## src/rtl/fetch_pkg.sv

```systemverilog
// Shared definitions for the instruction fetch queue: FSM encodings and fetch constants.
package fetch_pkg;

    typedef enum logic {
        FQ_HOLD = 1'b0,
        FQ_RUN  = 1'b1
    } fq_state_e;

    localparam logic [31:0] INSTR_NOP = 32'h0000_0013;
    localparam int          PC_INC    = 4;

endpackage

```

## src/rtl/fetch_fifo.sv

```systemverilog
// Synchronous FIFO with clear; push is accepted while full when a pop happens in the same cycle.
module fetch_fifo #(
    parameter int WIDTH = 32,
    parameter int DEPTH = 4
) (
    input  logic                     clk,
    input  logic                     rst,
    input  logic                     clear,
    input  logic                     push,
    input  logic [WIDTH-1:0]         din,
    input  logic                     pop,
    output logic [WIDTH-1:0]         dout,
    output logic                     full,
    output logic                     empty,
    output logic [$clog2(DEPTH):0]   count
);
    localparam int AW = $clog2(DEPTH);

    logic [WIDTH-1:0] mem [DEPTH];
    logic [AW-1:0]    wr_ptr, rd_ptr;
    logic             do_push, do_pop;

    assign empty   = (count == '0);
    assign full    = (count == (AW+1)'(DEPTH));
    assign do_pop  = pop & ~empty;
    assign do_push = push & (~full | do_pop);
    assign dout    = mem[rd_ptr];

    always_ff @(posedge clk) begin
        if (rst || clear) begin
            wr_ptr <= '0;
            rd_ptr <= '0;
            count  <= '0;
        end else begin
            if (do_push) wr_ptr <= wr_ptr + 1'b1;
            if (do_pop)  rd_ptr <= rd_ptr + 1'b1;
            count <= count + (AW+1)'(do_push) - (AW+1)'(do_pop);
        end
    end

    // Storage needs no reset; pointers define validity.
    always_ff @(posedge clk) begin
        if (do_push && !(rst || clear)) mem[wr_ptr] <= din;
    end

endmodule

```

## src/rtl/instr_fetch_queue.sv

```systemverilog
// Sequential instruction fetcher with in-order return queue and redirect flush.
// Optional macro FETCH_BYPASS_EN: zero-cycle forwarding of a return into an empty queue.
module instr_fetch_queue
    import fetch_pkg::*;
#(
    parameter int OPD_WIDTH = 32,
    parameter int PC_WIDTH  = 12,
    parameter int DEPTH     = 4
) (
    input  logic                 clk,
    input  logic                 rst,
    input  logic                 redirect,
    input  logic [PC_WIDTH-1:0]  redirect_pc,
    output logic                 mem_req,
    output logic [PC_WIDTH-1:0]  mem_addr,
    input  logic                 mem_gnt,
    input  logic                 mem_rvalid,
    input  logic [OPD_WIDTH-1:0] mem_rdata,
    output logic                 instr_valid,
    input  logic                 instr_ready,
    output logic [OPD_WIDTH-1:0] instr_out,
    output logic [OPD_WIDTH-1:0] instr_pc
);
    localparam int CW = $clog2(DEPTH) + 1;
    localparam int QW = OPD_WIDTH + PC_WIDTH;

    fq_state_e           state, state_nxt;
    logic [PC_WIDTH-1:0] fetch_pc, tag_head;
    logic [CW-1:0]       outstanding, discard, q_count;
    logic [QW-1:0]       q_head;
    logic                q_empty;
    logic                run, redir, grant, rv, rv_keep, byp, q_push, q_pop;
    logic                q_full_unused, t_full_unused, t_empty_unused;
    logic [CW-1:0]       t_count_unused;
    logic                redirect_pc_unused;

    assign redirect_pc_unused = ^redirect_pc[1:0];

    always_ff @(posedge clk) begin
        if (rst) state <= FQ_HOLD;
        else     state <= state_nxt;
    end

    always_comb begin
        state_nxt = state;
        if (state == FQ_HOLD) state_nxt = FQ_RUN;
    end

    assign run     = (state == FQ_RUN);
    assign redir   = run & redirect;
    // Credits cover queued plus in-flight entries so every kept return has a slot.
    assign mem_req = run & ~redirect &
                     (({1'b0, q_count} + {1'b0, outstanding}) < (CW+1)'(DEPTH));
    assign mem_addr = fetch_pc;
    assign grant    = mem_req & mem_gnt;
    assign rv       = mem_rvalid & (outstanding != '0);
    assign rv_keep  = rv & (discard == '0) & ~redirect;

`ifdef FETCH_BYPASS_EN
    assign byp = rv_keep & q_empty;
`else
    assign byp = 1'b0;
`endif

    assign q_push = rv_keep & ~(byp & instr_ready);
    assign q_pop  = ~q_empty & instr_ready;

    always_ff @(posedge clk) begin
        if (rst) begin
            fetch_pc    <= '0;
            outstanding <= '0;
            discard     <= '0;
        end else begin
            outstanding <= outstanding + CW'(grant) - CW'(rv);
            if (redir) begin
                fetch_pc <= {redirect_pc[PC_WIDTH-1:2], 2'b00};
                discard  <= outstanding + CW'(grant) - CW'(rv);
            end else begin
                if (grant)                  fetch_pc <= fetch_pc + PC_WIDTH'(PC_INC);
                if (rv && discard != '0)    discard  <= discard - 1'b1;
            end
        end
    end

    fetch_fifo #(.WIDTH(PC_WIDTH), .DEPTH(DEPTH)) u_tag_fifo (
        .clk   (clk),
        .rst   (rst),
        .clear (redir),
        .push  (grant),
        .din   (fetch_pc),
        .pop   (rv_keep),
        .dout  (tag_head),
        .full  (t_full_unused),
        .empty (t_empty_unused),
        .count (t_count_unused)
    );

    fetch_fifo #(.WIDTH(QW), .DEPTH(DEPTH)) u_data_fifo (
        .clk   (clk),
        .rst   (rst),
        .clear (redir),
        .push  (q_push),
        .din   ({mem_rdata, tag_head}),
        .pop   (q_pop),
        .dout  (q_head),
        .full  (q_full_unused),
        .empty (q_empty),
        .count (q_count)
    );

    assign instr_valid = ~q_empty | byp;

    always_comb begin
        instr_out = '0;
        instr_pc  = '0;
        if (!q_empty) begin
            instr_out = q_head[QW-1 -: OPD_WIDTH];
            instr_pc  = OPD_WIDTH'(q_head[PC_WIDTH-1:0]);
        end else if (byp) begin
            instr_out = mem_rdata;
            instr_pc  = OPD_WIDTH'(tag_head);
        end
    end

    a_rvalid_credit: assert property (@(posedge clk) disable iff (rst)
        !(mem_rvalid && outstanding == '0));

endmodule

```

## config.mk

```make
export PLATFORM = asap7
export DESIGN_NAME = instr_fetch_queue
export DESIGN_NICKNAME = d
export VERILOG_FILES = /design/src/rtl/fetch_pkg.sv /design/src/rtl/fetch_fifo.sv /design/src/rtl/instr_fetch_queue.sv
export SDC_FILE = /design/constraint.sdc
export NUM_CORES = 1
export LEC_CHECK = 0
export ABC_AREA = 1
export BUFFER_PORTS_ARGS = -buffer_cell BUFx2_ASAP7_75t_R
export CAP_MARGIN = 30
export CORE_UTILIZATION = 60
export CORNER = TC
export CTS_CLUSTER_SIZE = 16
export DETAILED_ROUTE_END_ITERATION = 7
export PLACE_DENSITY_LB_ADDON = 0.08
export SETUP_SLACK_MARGIN = 40.0
export SYNTH_ARGS = -nofsm -noshare
export SYNTH_HDL_FRONTEND = slang
export SYNTH_SLANG_ARGS = --single-unit
```

## constraint.sdc

```tcl
# times in ps, capacitances in fF
create_clock -name clk -period 480 [get_ports clk]
set_input_delay 48 -clock clk [delete_from_list [all_inputs] [get_ports clk]]
set_output_delay 48 -clock clk [all_outputs]
set_load 5 [all_outputs]
```

==> flow_summary.toml, run 1 <==
[run_status]
run_status = "finished, final reports clean"

[drt]
detail-route-antenna-nets = 0
wl_m4_um = 400
finalWirelength_um = 4030
vias = 13828
drt_first_pass_iters = 4
drt_iter0_drc = 339
wire_per_inst_um = 2.30
wl_m2_um = 1470
wl_m3_um = 2080
routed_via_density = 7.90
remaining_drc_errors = 0
routed.top_layer = "M5"

[synth]
synth.largest_area_cell = "DFFHQNx1"
synth.top_cells.by_area = "DFFHQNx1, AO21x1, OR4x1"
synthSimpleGateAreaFrac_pct = 26.6
ys_ff_latch = 243
yosys.cell_count.top_type = "AO21x1"
synthCells = 1524
synth-adder-area-share_pct = 0.396
synth_compound_area_share_pct = 25.5
synthArstFlopShare_pct = 0
synth_top_area_share_pct = 37.7
synth_top_cells_by_count = "AO21x1, DFFHQNx1, NAND2x1"
yosysWarnings = 1
yosys_most_used_dff = "DFFHQNx1"
yosysSeqAreaShare_pct = 37.7
synth_comb_area_leader = "simple AND/OR/NAND/NOR gates"
synth_xor_xnor_area_share_pct = 0.682
ys_types = 38
syn_area_per_cell_um2 = 0.123
syn-cell-area_um2 = 188

[worst_setup_path]
criticalPathCategory = "flip-flop to primary output"
cp_max_fo = 42
cp-start-kind = "flip-flop"
crit_chain = "AND3x1, BUFx6f, AOI21x1, BUFx2"
r2r_slack_ps = 67
critPathRequiredTime_ps = 432
end_kind = "primary output"
critPathSlowestCell = "DFFHQNx1"
max_stage_delay_ps = 85
cp.arrival_ps = 377

[placement]
place_ws_ps = 65.7
dpl_cell_area_um2 = 190
numPortBuffers = 101
place_congestion = 0.539
dp_hpwl_um = 2340

[power]
power.density_nw_per_um2 = 11700
power_mw = 2.37
total_leakage_power_nw = 184
vdd_ir_drop_max_uv = 3060

[grt]
grt_pass1_wl_um = 6380
grt.total_usage_pct = 12.4
grt_pass1_vias = 13018
overflow = 0
grt_max_degree = 64

[min_path]
min_path_type = "input port to flip-flop"

[final_layout]
fillers = 1711
antenna_cells = 0
layout-drive-gt1-share_pct = 23.2
syn_to_final_growth_pct = 7.57
design_area_um2 = 202
nets = 1653

[clock_network]
cts-buffers-inserted = 29
post-cts-setup-buffer-count = 0
tritoncts = "done"
clock_path_buffers = 3
clock-sinks = 243
clk_pin_slew_ps = 16
htreeDepth = 1
clk_latency_ps = 102
cts_root_buf = "BUFx4"

[flow_run]
maxCapViolCount = 0

[timing]
slew_viol_final = 0
period_share_pct = 88.5
hold_viol = 0
worst_pin_slew_ps = 176
fin_ws_ps = 55.3
rsz0062_at_grt = "no"
holdWs_ps = 2.91
setup_violations = 0
fin_skew_ps = 9.12
max_freq_ghz = 2.35
finalSetupTns_ps = 0
timing.slew.headroom_pct = 45.1
period_needed_ps = 425

[floorplanning]
io_pins = 128
fp.dieW_um = 19.7
coreArea_um2 = 310
die-area_um2 = 388
rows = 65
start_util_pct = 60.7
die_y_um = 19.7
## worst paths after layout
check / startpoint / endpoint / cells after the start
min: mem_rdata[11] / u_data_fifo.mem[0][23] / 5
max: u_data_fifo.count[1] / instr_pc[2] / 4
max reg2reg: run / u_tag_fifo.mem[1][10] / 6
min reg2reg: u_tag_fifo.rd_ptr[1] / flip-flop / 1
## report_power, final
part	internal (mW)	leakage (nW)	switching [mW]
clock	0.284	9.81	0.216
sequential	0.829	53.0	0.0750
combinational	0.405	121	0.558
total	1.52	184	0.849
## per-stage QoR
stage / utilization (%) / instances
floorplan: - / 1547
finish: 65.3 / 1751
global placement: 61.2 / 1636
detailed placement: 61.4 / 1638
global route: 65.3 / 1751
CTS: 65.1 / 1746
## kinds of logic (layout without fill, tap and decap cells)
logic type / Yosys count / count (layout)
simple gates: 511 / 511
compound gates: 512 / 512
fa+ha+maj: 4 / 4
xor+xnor: 8 / 8
other cells: 1 / 24
buf+inv: 245 / 319
flops: 243 / 243
## registers in the layout, summed over array words and instances (netlist names), 3 cells and up, named ones only
signal and count:
discard 3, u_data_fifo.mem 168, outstanding 3, u_tag_fifo.count 3
u_tag_fifo.mem 40, mem_addr 10, u_data_fifo.count 3
## repair_timing
| item | in CTS | in global routing |
|---|---|---|
| setup endpoints to repair | 0 | 23 |
| gates resized for setup | 0 | 3 |
| endpoints found under the hold margin | 147 | 6 |
| hold buffers | 56 | 5 |
## layout make-up
cell class	instances	area, um2	area share (%)
sequential	243	70.9	35.0
tie	24	1.05	0.519
multi-input combinational	1035	100	49.4
clock buffer	52	7.54	3.73
timing repair buffer	188	15.3	7.54
inverter	79	3.73	1.85
tap	130	3.79	1.87
## critical path, delay by kind of cell, from the launching register on
kind | cells | cell delay, ps
AOI/OAI and AO/OA | 1 | 32
and+or+nand+nor | 1 | 45
buffers and inverters | 2 | 84
DFF | 1 | 85
## layer usage
| metal | global-route usage [%] | vias up |
|---|---|---|
| M2 | 28.2 | 7511 |
| M4 | 2.46 | 101 |
| M5 | 1.90 | 0 |
| M3 | 26.9 | 836 |
| M1 | - | 5380 |
| M7 | 0 | - |
| M6 | 0 | 0 |
## cells in the final DEF (no fill, tap or decap), drive strengths merged
master | Yosys | routed
AND2 | 19 | 19
AND3 | 17 | 17
AND4 | 1 | 1
AO21 | 415 | 415
AOI21 | 56 | 56
AOI211 | 2 | 2
AOI22 | 2 | 2
BUF | 166 | 240
DFFHQN | 243 | 243
FA | 3 | 3
INV | 79 | 79
MAJ | 1 | 1
NAND2 | 228 | 228
NAND3 | 5 | 5
NOR2 | 35 | 35
NOR3 | 1 | 1
OA21 | 24 | 24
OA211 | 2 | 2
OAI21 | 11 | 11
OR2 | 3 | 3
OR3 | 34 | 34
OR4 | 168 | 168
TIELO | 1 | 24
XOR2 | 8 | 8
No activity file was read; power rests on OpenSTA's default activity.
==> run 2: changes to the inputs <==
--- a/config.mk
+++ b/config.mk
@@ -10,6 +10,7 @@
 export CAP_MARGIN = 30
 export CORE_UTILIZATION = 60
 export CORNER = TC
+export CTS_BUF_LIST = BUFx4_ASAP7_75t_R BUFx8_ASAP7_75t_R BUFx16f_ASAP7_75t_R
 export CTS_CLUSTER_SIZE = 16
 export DETAILED_ROUTE_END_ITERATION = 7
 export PLACE_DENSITY_LB_ADDON = 0.08
==> flow_summary.toml, run 2 (synthesized netlist as in run 1, its figures left out) <==
[worst_setup_path]
max_stage_delay_ps = 85
r2r_slack_ps = 69
end_kind = "primary output"
cp.arrival_ps = 373
critPathSlowestCell = "DFFHQNx1"
criticalPathCategory = "flip-flop to primary output"
cp_max_fo = 42
crit_chain = "AND3x1, BUFx6f, AOI21x1, BUFx2"
critPathRequiredTime_ps = 432
cp-start-kind = "flip-flop"

[final_layout]
regMostFlops = "u_data_fifo.mem"
largest_register_ffs = 168
nets = 1648
layout-drive-gt1-share_pct = 23.0
syn_to_final_growth_pct = 7.67
layout_common_cells = "AO21x1, DFFHQNx1, NAND2x1, OR4x1, BUFx2"
antenna_cells = 0
seq_area_um2 = 70.9
multi_input_area_um2 = 100
fillers = 1723
instances_no_fill = 1746
final_common_cell = "AO21x1"

[power]
netSwitchingPower_mw = 0.846
combPwrFrac_pct = 40.2
vdd_ir_drop_max_uv = 3090
total_leakage_power_nw = 185
clkPwrFrac_pct = 22.0
p_sw_share_pct = 35.4
pwr-share-seq_pct = 37.8
p_int_mw = 1.55
power.density_nw_per_um2 = 11800

[drt]
vias = 13758
wl_m3_um = 2070
drt_first_pass_iters = 4
finalWirelength_um = 4020
routed_via_density = 7.88
wire_per_inst_um = 2.30
remaining_drc_errors = 0
detail-route-antenna-nets = 0
wl_m2_um = 1470
drt_iter0_drc = 318
wl_m4_um = 391

[placement]
dp_hpwl_um = 2340
place_congestion = 0.539
dpl.cell_count = 1638
numPortBuffers = 101

[floorplanning]
die_y_um = 19.7
coreArea_um2 = 310
fp.dieW_um = 19.7
die-area_um2 = 388
io_pins = 128
rows = 65
start_util_pct = 60.7

[clock_network]
htreeDepth = 1
cts_root_buf = "BUFx4"
clock_path_buffers = 3
clock-sinks = 243
cts-buffers-inserted = 29
post-cts-setup-buffer-count = 0
clk_pin_slew_ps = 17
tritoncts = "done"
clk_latency_ps = 101

[timing]
timing.slew.headroom_pct = 44.5
fin_skew_ps = 7.43
rsz0062_at_grt = "no"
period_needed_ps = 421
slew_viol_final = 0
period_share_pct = 87.8
worst_pin_slew_ps = 178
setup_violations = 0
hold_viol = 0
max_freq_ghz = 2.37
finalSetupTns_ps = 0

[grt]
overflow = 0
grt_max_degree = 64
grt.total_usage_pct = 12.3
grt_pass1_wl_um = 6370
grt_pass1_vias = 13035

[min_path]
min_path_type = "input port to flip-flop"

[flow_run]
maxCapViolCount = 0

[run_status]
run_status = "finished, final reports clean"
-- run 2: changes by cell type in the layout (fill, tap and decap cells not counted) --
cell    before  now
BUFx4f      14    0
BUFx8       26   40
BUFx2      168  157
BUFx4        3    9
BUFx10       4    1
INVx2        2    5
-- run 2: worst max-delay path: cells and delay by family, from the launching register on --
kind	cells	cell delay, ps
AOI/OAI and AO/OA	1	30
buffers and inverters	2	84
DFF	1	85
and+or+nand+nor	1	45
-- run 2: worst paths after layout --
path,start,to,cells after the start
setup / recovery,u_data_fifo.count[1],instr_out[12],4
hold reg to reg,u_tag_fifo.rd_ptr[1],flip-flop,1
setup reg to reg,run,u_tag_fifo.mem[1][7],6
hold / removal,mem_rdata[7],u_data_fifo.mem[0][19],5
-- run 2: cell type report --
class	instances	share of cell area [%]
clock buffers	49	3.91
clock inverters	3	0.0864
inverters	79	1.84
multi-input cells	1035	49.4
flip-flops and latches	243	35.0
well taps	130	1.87
tie cells	24	0.519
repair buffers	183	7.35
-- run 2: power groups by stage --
| stage | clock network [mW] | registers, mW | logic [mW] |
|---|---|---|---|
| floorplan | 0 | 0.914 | 0.816 |
| global placement | 0 | 0.922 | 0.941 |
| detailed placement | 0 | 0.925 | 0.951 |
| CTS | 0.528 | 0.904 | 0.962 |
| global route | 0.548 | 0.910 | 1.00 |
| finish | 0.527 | 0.904 | 0.961 |
-- run 2: timing repair --
action                     CTS  global route
hold endpoints to repair   147             3
setup endpoints to repair    0            21
resized for setup            0             3
hold buffers                53             3
-- run 2: through the flow --
step / hold slack, ps / instance area (um2) / setup WS [ps] / power [mW] / utilization, %
floorplan: 56.1 / 189 / 134 / 1.73 / -
global placement: 58.8 / 190 / 67.7 / 1.86 / 61.2
detailed placement: 59.5 / 190 / 65.7 / 1.88 / 61.4
CTS: 0.498 / 202 / 45.9 / 2.39 / 65.2
global route: 0.375 / 202 / 44.5 / 2.46 / 65.3
finish: 2.77 / 202 / 58.5 / 2.39 / 65.3
-- run 2: metal layers --
layer	GRT usage [%]	vias to the layer above	share of wire, %
M7	0	-	0
M5	2.05	0	2.2
M3	26.8	808	51
M1	-	5370	-
M6	0	0	0
M4	2.31	108	9.7
M2	28.3	7472	37
==> run 3: changes to the inputs <==
--- a/config.mk
+++ b/config.mk
@@ -6,9 +6,11 @@
 export NUM_CORES = 1
 export LEC_CHECK = 0
 export ABC_AREA = 1
-export BUFFER_PORTS_ARGS = -buffer_cell BUFx2_ASAP7_75t_R
-export CAP_MARGIN = 30
-export CORE_UTILIZATION = 60
+export BUFFER_PORTS_ARGS = -buffer_cell BUFx3_ASAP7_75t_R
+export CAP_MARGIN = 20
+export CELL_PAD_IN_SITES_DETAIL_PLACEMENT = 1
+export CELL_PAD_IN_SITES_GLOBAL_PLACEMENT = 2
+export CORE_UTILIZATION = 39
 export CORNER = TC
 export CTS_BUF_LIST = BUFx4_ASAP7_75t_R BUFx8_ASAP7_75t_R BUFx16f_ASAP7_75t_R
 export CTS_CLUSTER_SIZE = 16
==> flow_summary.toml, run 3 (synthesized netlist as in run 1, its figures left out) <==
[floorplanning]
start_util_pct = 39.2
coreArea_um2 = 479
io_pins = 128
die_y_um = 24.0
fp.dieW_um = 24.0
die-area_um2 = 574
rows = 81

[timing]
rsz0062_at_grt = "no"
worst_pin_slew_ps = 227
hold_viol = 0
period_needed_ps = 409
setup_violations = 0
timing.slew.headroom_pct = 29.1
finalSetupTns_ps = 0
slew_viol_final = 0
period_share_pct = 85.1
max_freq_ghz = 2.45
fin_skew_ps = 8.89

[grt]
overflow = 0
grt.total_usage_pct = 10.1
groute.layer.m4.usage_pct = 1.91
grt_max_degree = 95
top_usage_layer = "M2"
grt_pass1_vias = 13416
grtUsagem3_pct = 21.7
grt_pass1_wl_um = 7480
grt_util_m2_pct = 23.5

[worst_setup_path]
max_stage_delay_ps = 64
cp_num_cells = 6
critPathRequiredTime_ps = 549
worstSetupEndpoint = "u_data_fifo.mem[0][40]"
critPathSlowestCell = "DFFHQNx1"
crit_start = "run"
r2r_cells = 6
crit_chain = "NOR2x2, NOR2x1, AND3x4, BUFx6f, AO21x1, NAND2x1"
cp.arrival_ps = 478
cp_max_fo = 94
end_kind = "flip-flop"
critical-path-top-delay-family = "simple AND/OR/NAND/NOR gates"
r2r_end = "u_data_fifo.mem[0][40]"
r2r-start = "run"
criticalPathCategory = "flip-flop to flip-flop"
r2r_slack_ps = 71
critical_path_buf_inv_count = 1
cp-start-kind = "flip-flop"

[clock_network]
htreeDepth = 1
post-cts-setup-buffer-count = 0
clock_path_buffers = 3
cts_root_buf = "BUFx8"
clk_pin_slew_ps = 15
cts-buffers-inserted = 19
tritoncts = "done"
clock-sinks = 243
clk_latency_ps = 89

[power]
power.density_nw_per_um2 = 11900
vdd_ir_drop_max_uv = 5400
total_leakage_power_nw = 186

[placement]
place_congestion = 0.526
dpl.cell_count = 1674
dp_hpwl_um = 2820
numPortBuffers = 101

[final_layout]
largest_register_ffs = 168
regMostFlops = "u_data_fifo.mem"
antenna_cells = 0
fillers = 3007
final_common_cell = "AO21x1"
layout_common_cells = "AO21x1, DFFHQNx1, NAND2x1, OR4x1, BUFx3"
layout-drive-gt1-share_pct = 21.4
nets = 1631
syn_to_final_growth_pct = 7.68
instances_no_fill = 1745

[drt]
vias = 13685
wl_m3_um = 2500
wl_m4_um = 245
detail-route-antenna-nets = 0
drt_first_pass_iters = 4
finalWirelength_um = 4900
routed_via_density = 7.84
drt_iter0_drc = 191
wire_per_inst_um = 2.81
remaining_drc_errors = 0
wl_m2_um = 2060

[min_path]
min_path_type = "input port to flip-flop"

[run_status]
run_status = "finished, final reports clean"

[flow_run]
maxCapViolCount = 0
## run 3: cell count changes in the layout (fill, tap and decap cells not counted), sizes merged
cell     before  now
CKINVDC       0    1
INV          82   79
BUF         232  201
## run 3: report_power, final
part | internal (mW) | switching, mW | leakage, nW
clock | 0.274 | 0.225 | 9.86
sequential | 0.831 | 0.0751 | 53.0
combinational | 0.425 | 0.572 | 124
## run 3: final cells by class
| type | count | area [um2] | area share, % |
|---|---|---|---|
| multi-input combinational | 1035 | 100 | 49.4 |
| sequential | 243 | 70.9 | 35.0 |
| timing repair buffer | 176 | 15.4 | 7.60 |
| clock buffer | 25 | 6.27 | 3.10 |
| tap | 162 | 4.72 | 2.33 |
| inverter | 79 | 3.73 | 1.84 |
| tie | 24 | 1.05 | 0.519 |
| clock inverter | 1 | 0.408 | 0.202 |
## run 3: worst min-delay path by stage
stage / slack [ps] / depth (start not counted) / end / from
2_1_floorplan: 56 / 2 / mem_addr[5] / redirect_pc[5]
3_3_place_gp: 58 / 1 / u_tag_fifo.rd_ptr[1] / u_tag_fifo.rd_ptr[1]
3_5_place_dp: 59 / 1 / u_tag_fifo.rd_ptr[1] / u_tag_fifo.rd_ptr[1]
4_1_cts: 0.09 / 4 / u_data_fifo.mem[3][34] / mem_rdata[22]
5_1_grt: 0.1 / 4 / u_data_fifo.mem[0][34] / mem_rdata[22]
6_report: 3 / 4 / u_data_fifo.mem[0][33] / mem_rdata[21]
## run 3: worst register-to-register path: stages, from the launching register on
cell and delay, ps:
DFFHQNx1 64, NOR2x2 46, NOR2x1 56, AND3x4 56
BUFx6f 35, AO21x1 120, NAND2x1 15
## run 3: repair_timing
action / in CTS / in global routing
resized for setup: 0 / 1
setup endpoints to repair: 0 / 2
hold endpoints to repair: 104 / 2
hold buffers: 44 / 1
## run 3: per-stage QoR
stage | util [%] | worst slack (ps) | cell area [um2] | power, mW | hold slack [ps]
after floorplan | - | 134 | 189 | 1.73 | 56.1
after global placement | 40.1 | 84.2 | 192 | 1.92 | 58.2
after detailed placement | 40.1 | 83.5 | 192 | 1.92 | 59.4
after CTS | 42.2 | 49.8 | 202 | 2.42 | 0.0870
after global routing | 42.2 | 53.1 | 202 | 2.49 | 0.111
final | 42.2 | 71.5 | 202 | 2.40 | 3.46
## run 3: layer usage
metal | vias to the layer above | part of all wire [%]
M5 | 0 | 1.8
M6 | 0 | 0
M1 | 5320 | -
M7 | - | 0
M4 | 97 | 5.0
M2 | 7784 | 42
M3 | 484 | 51
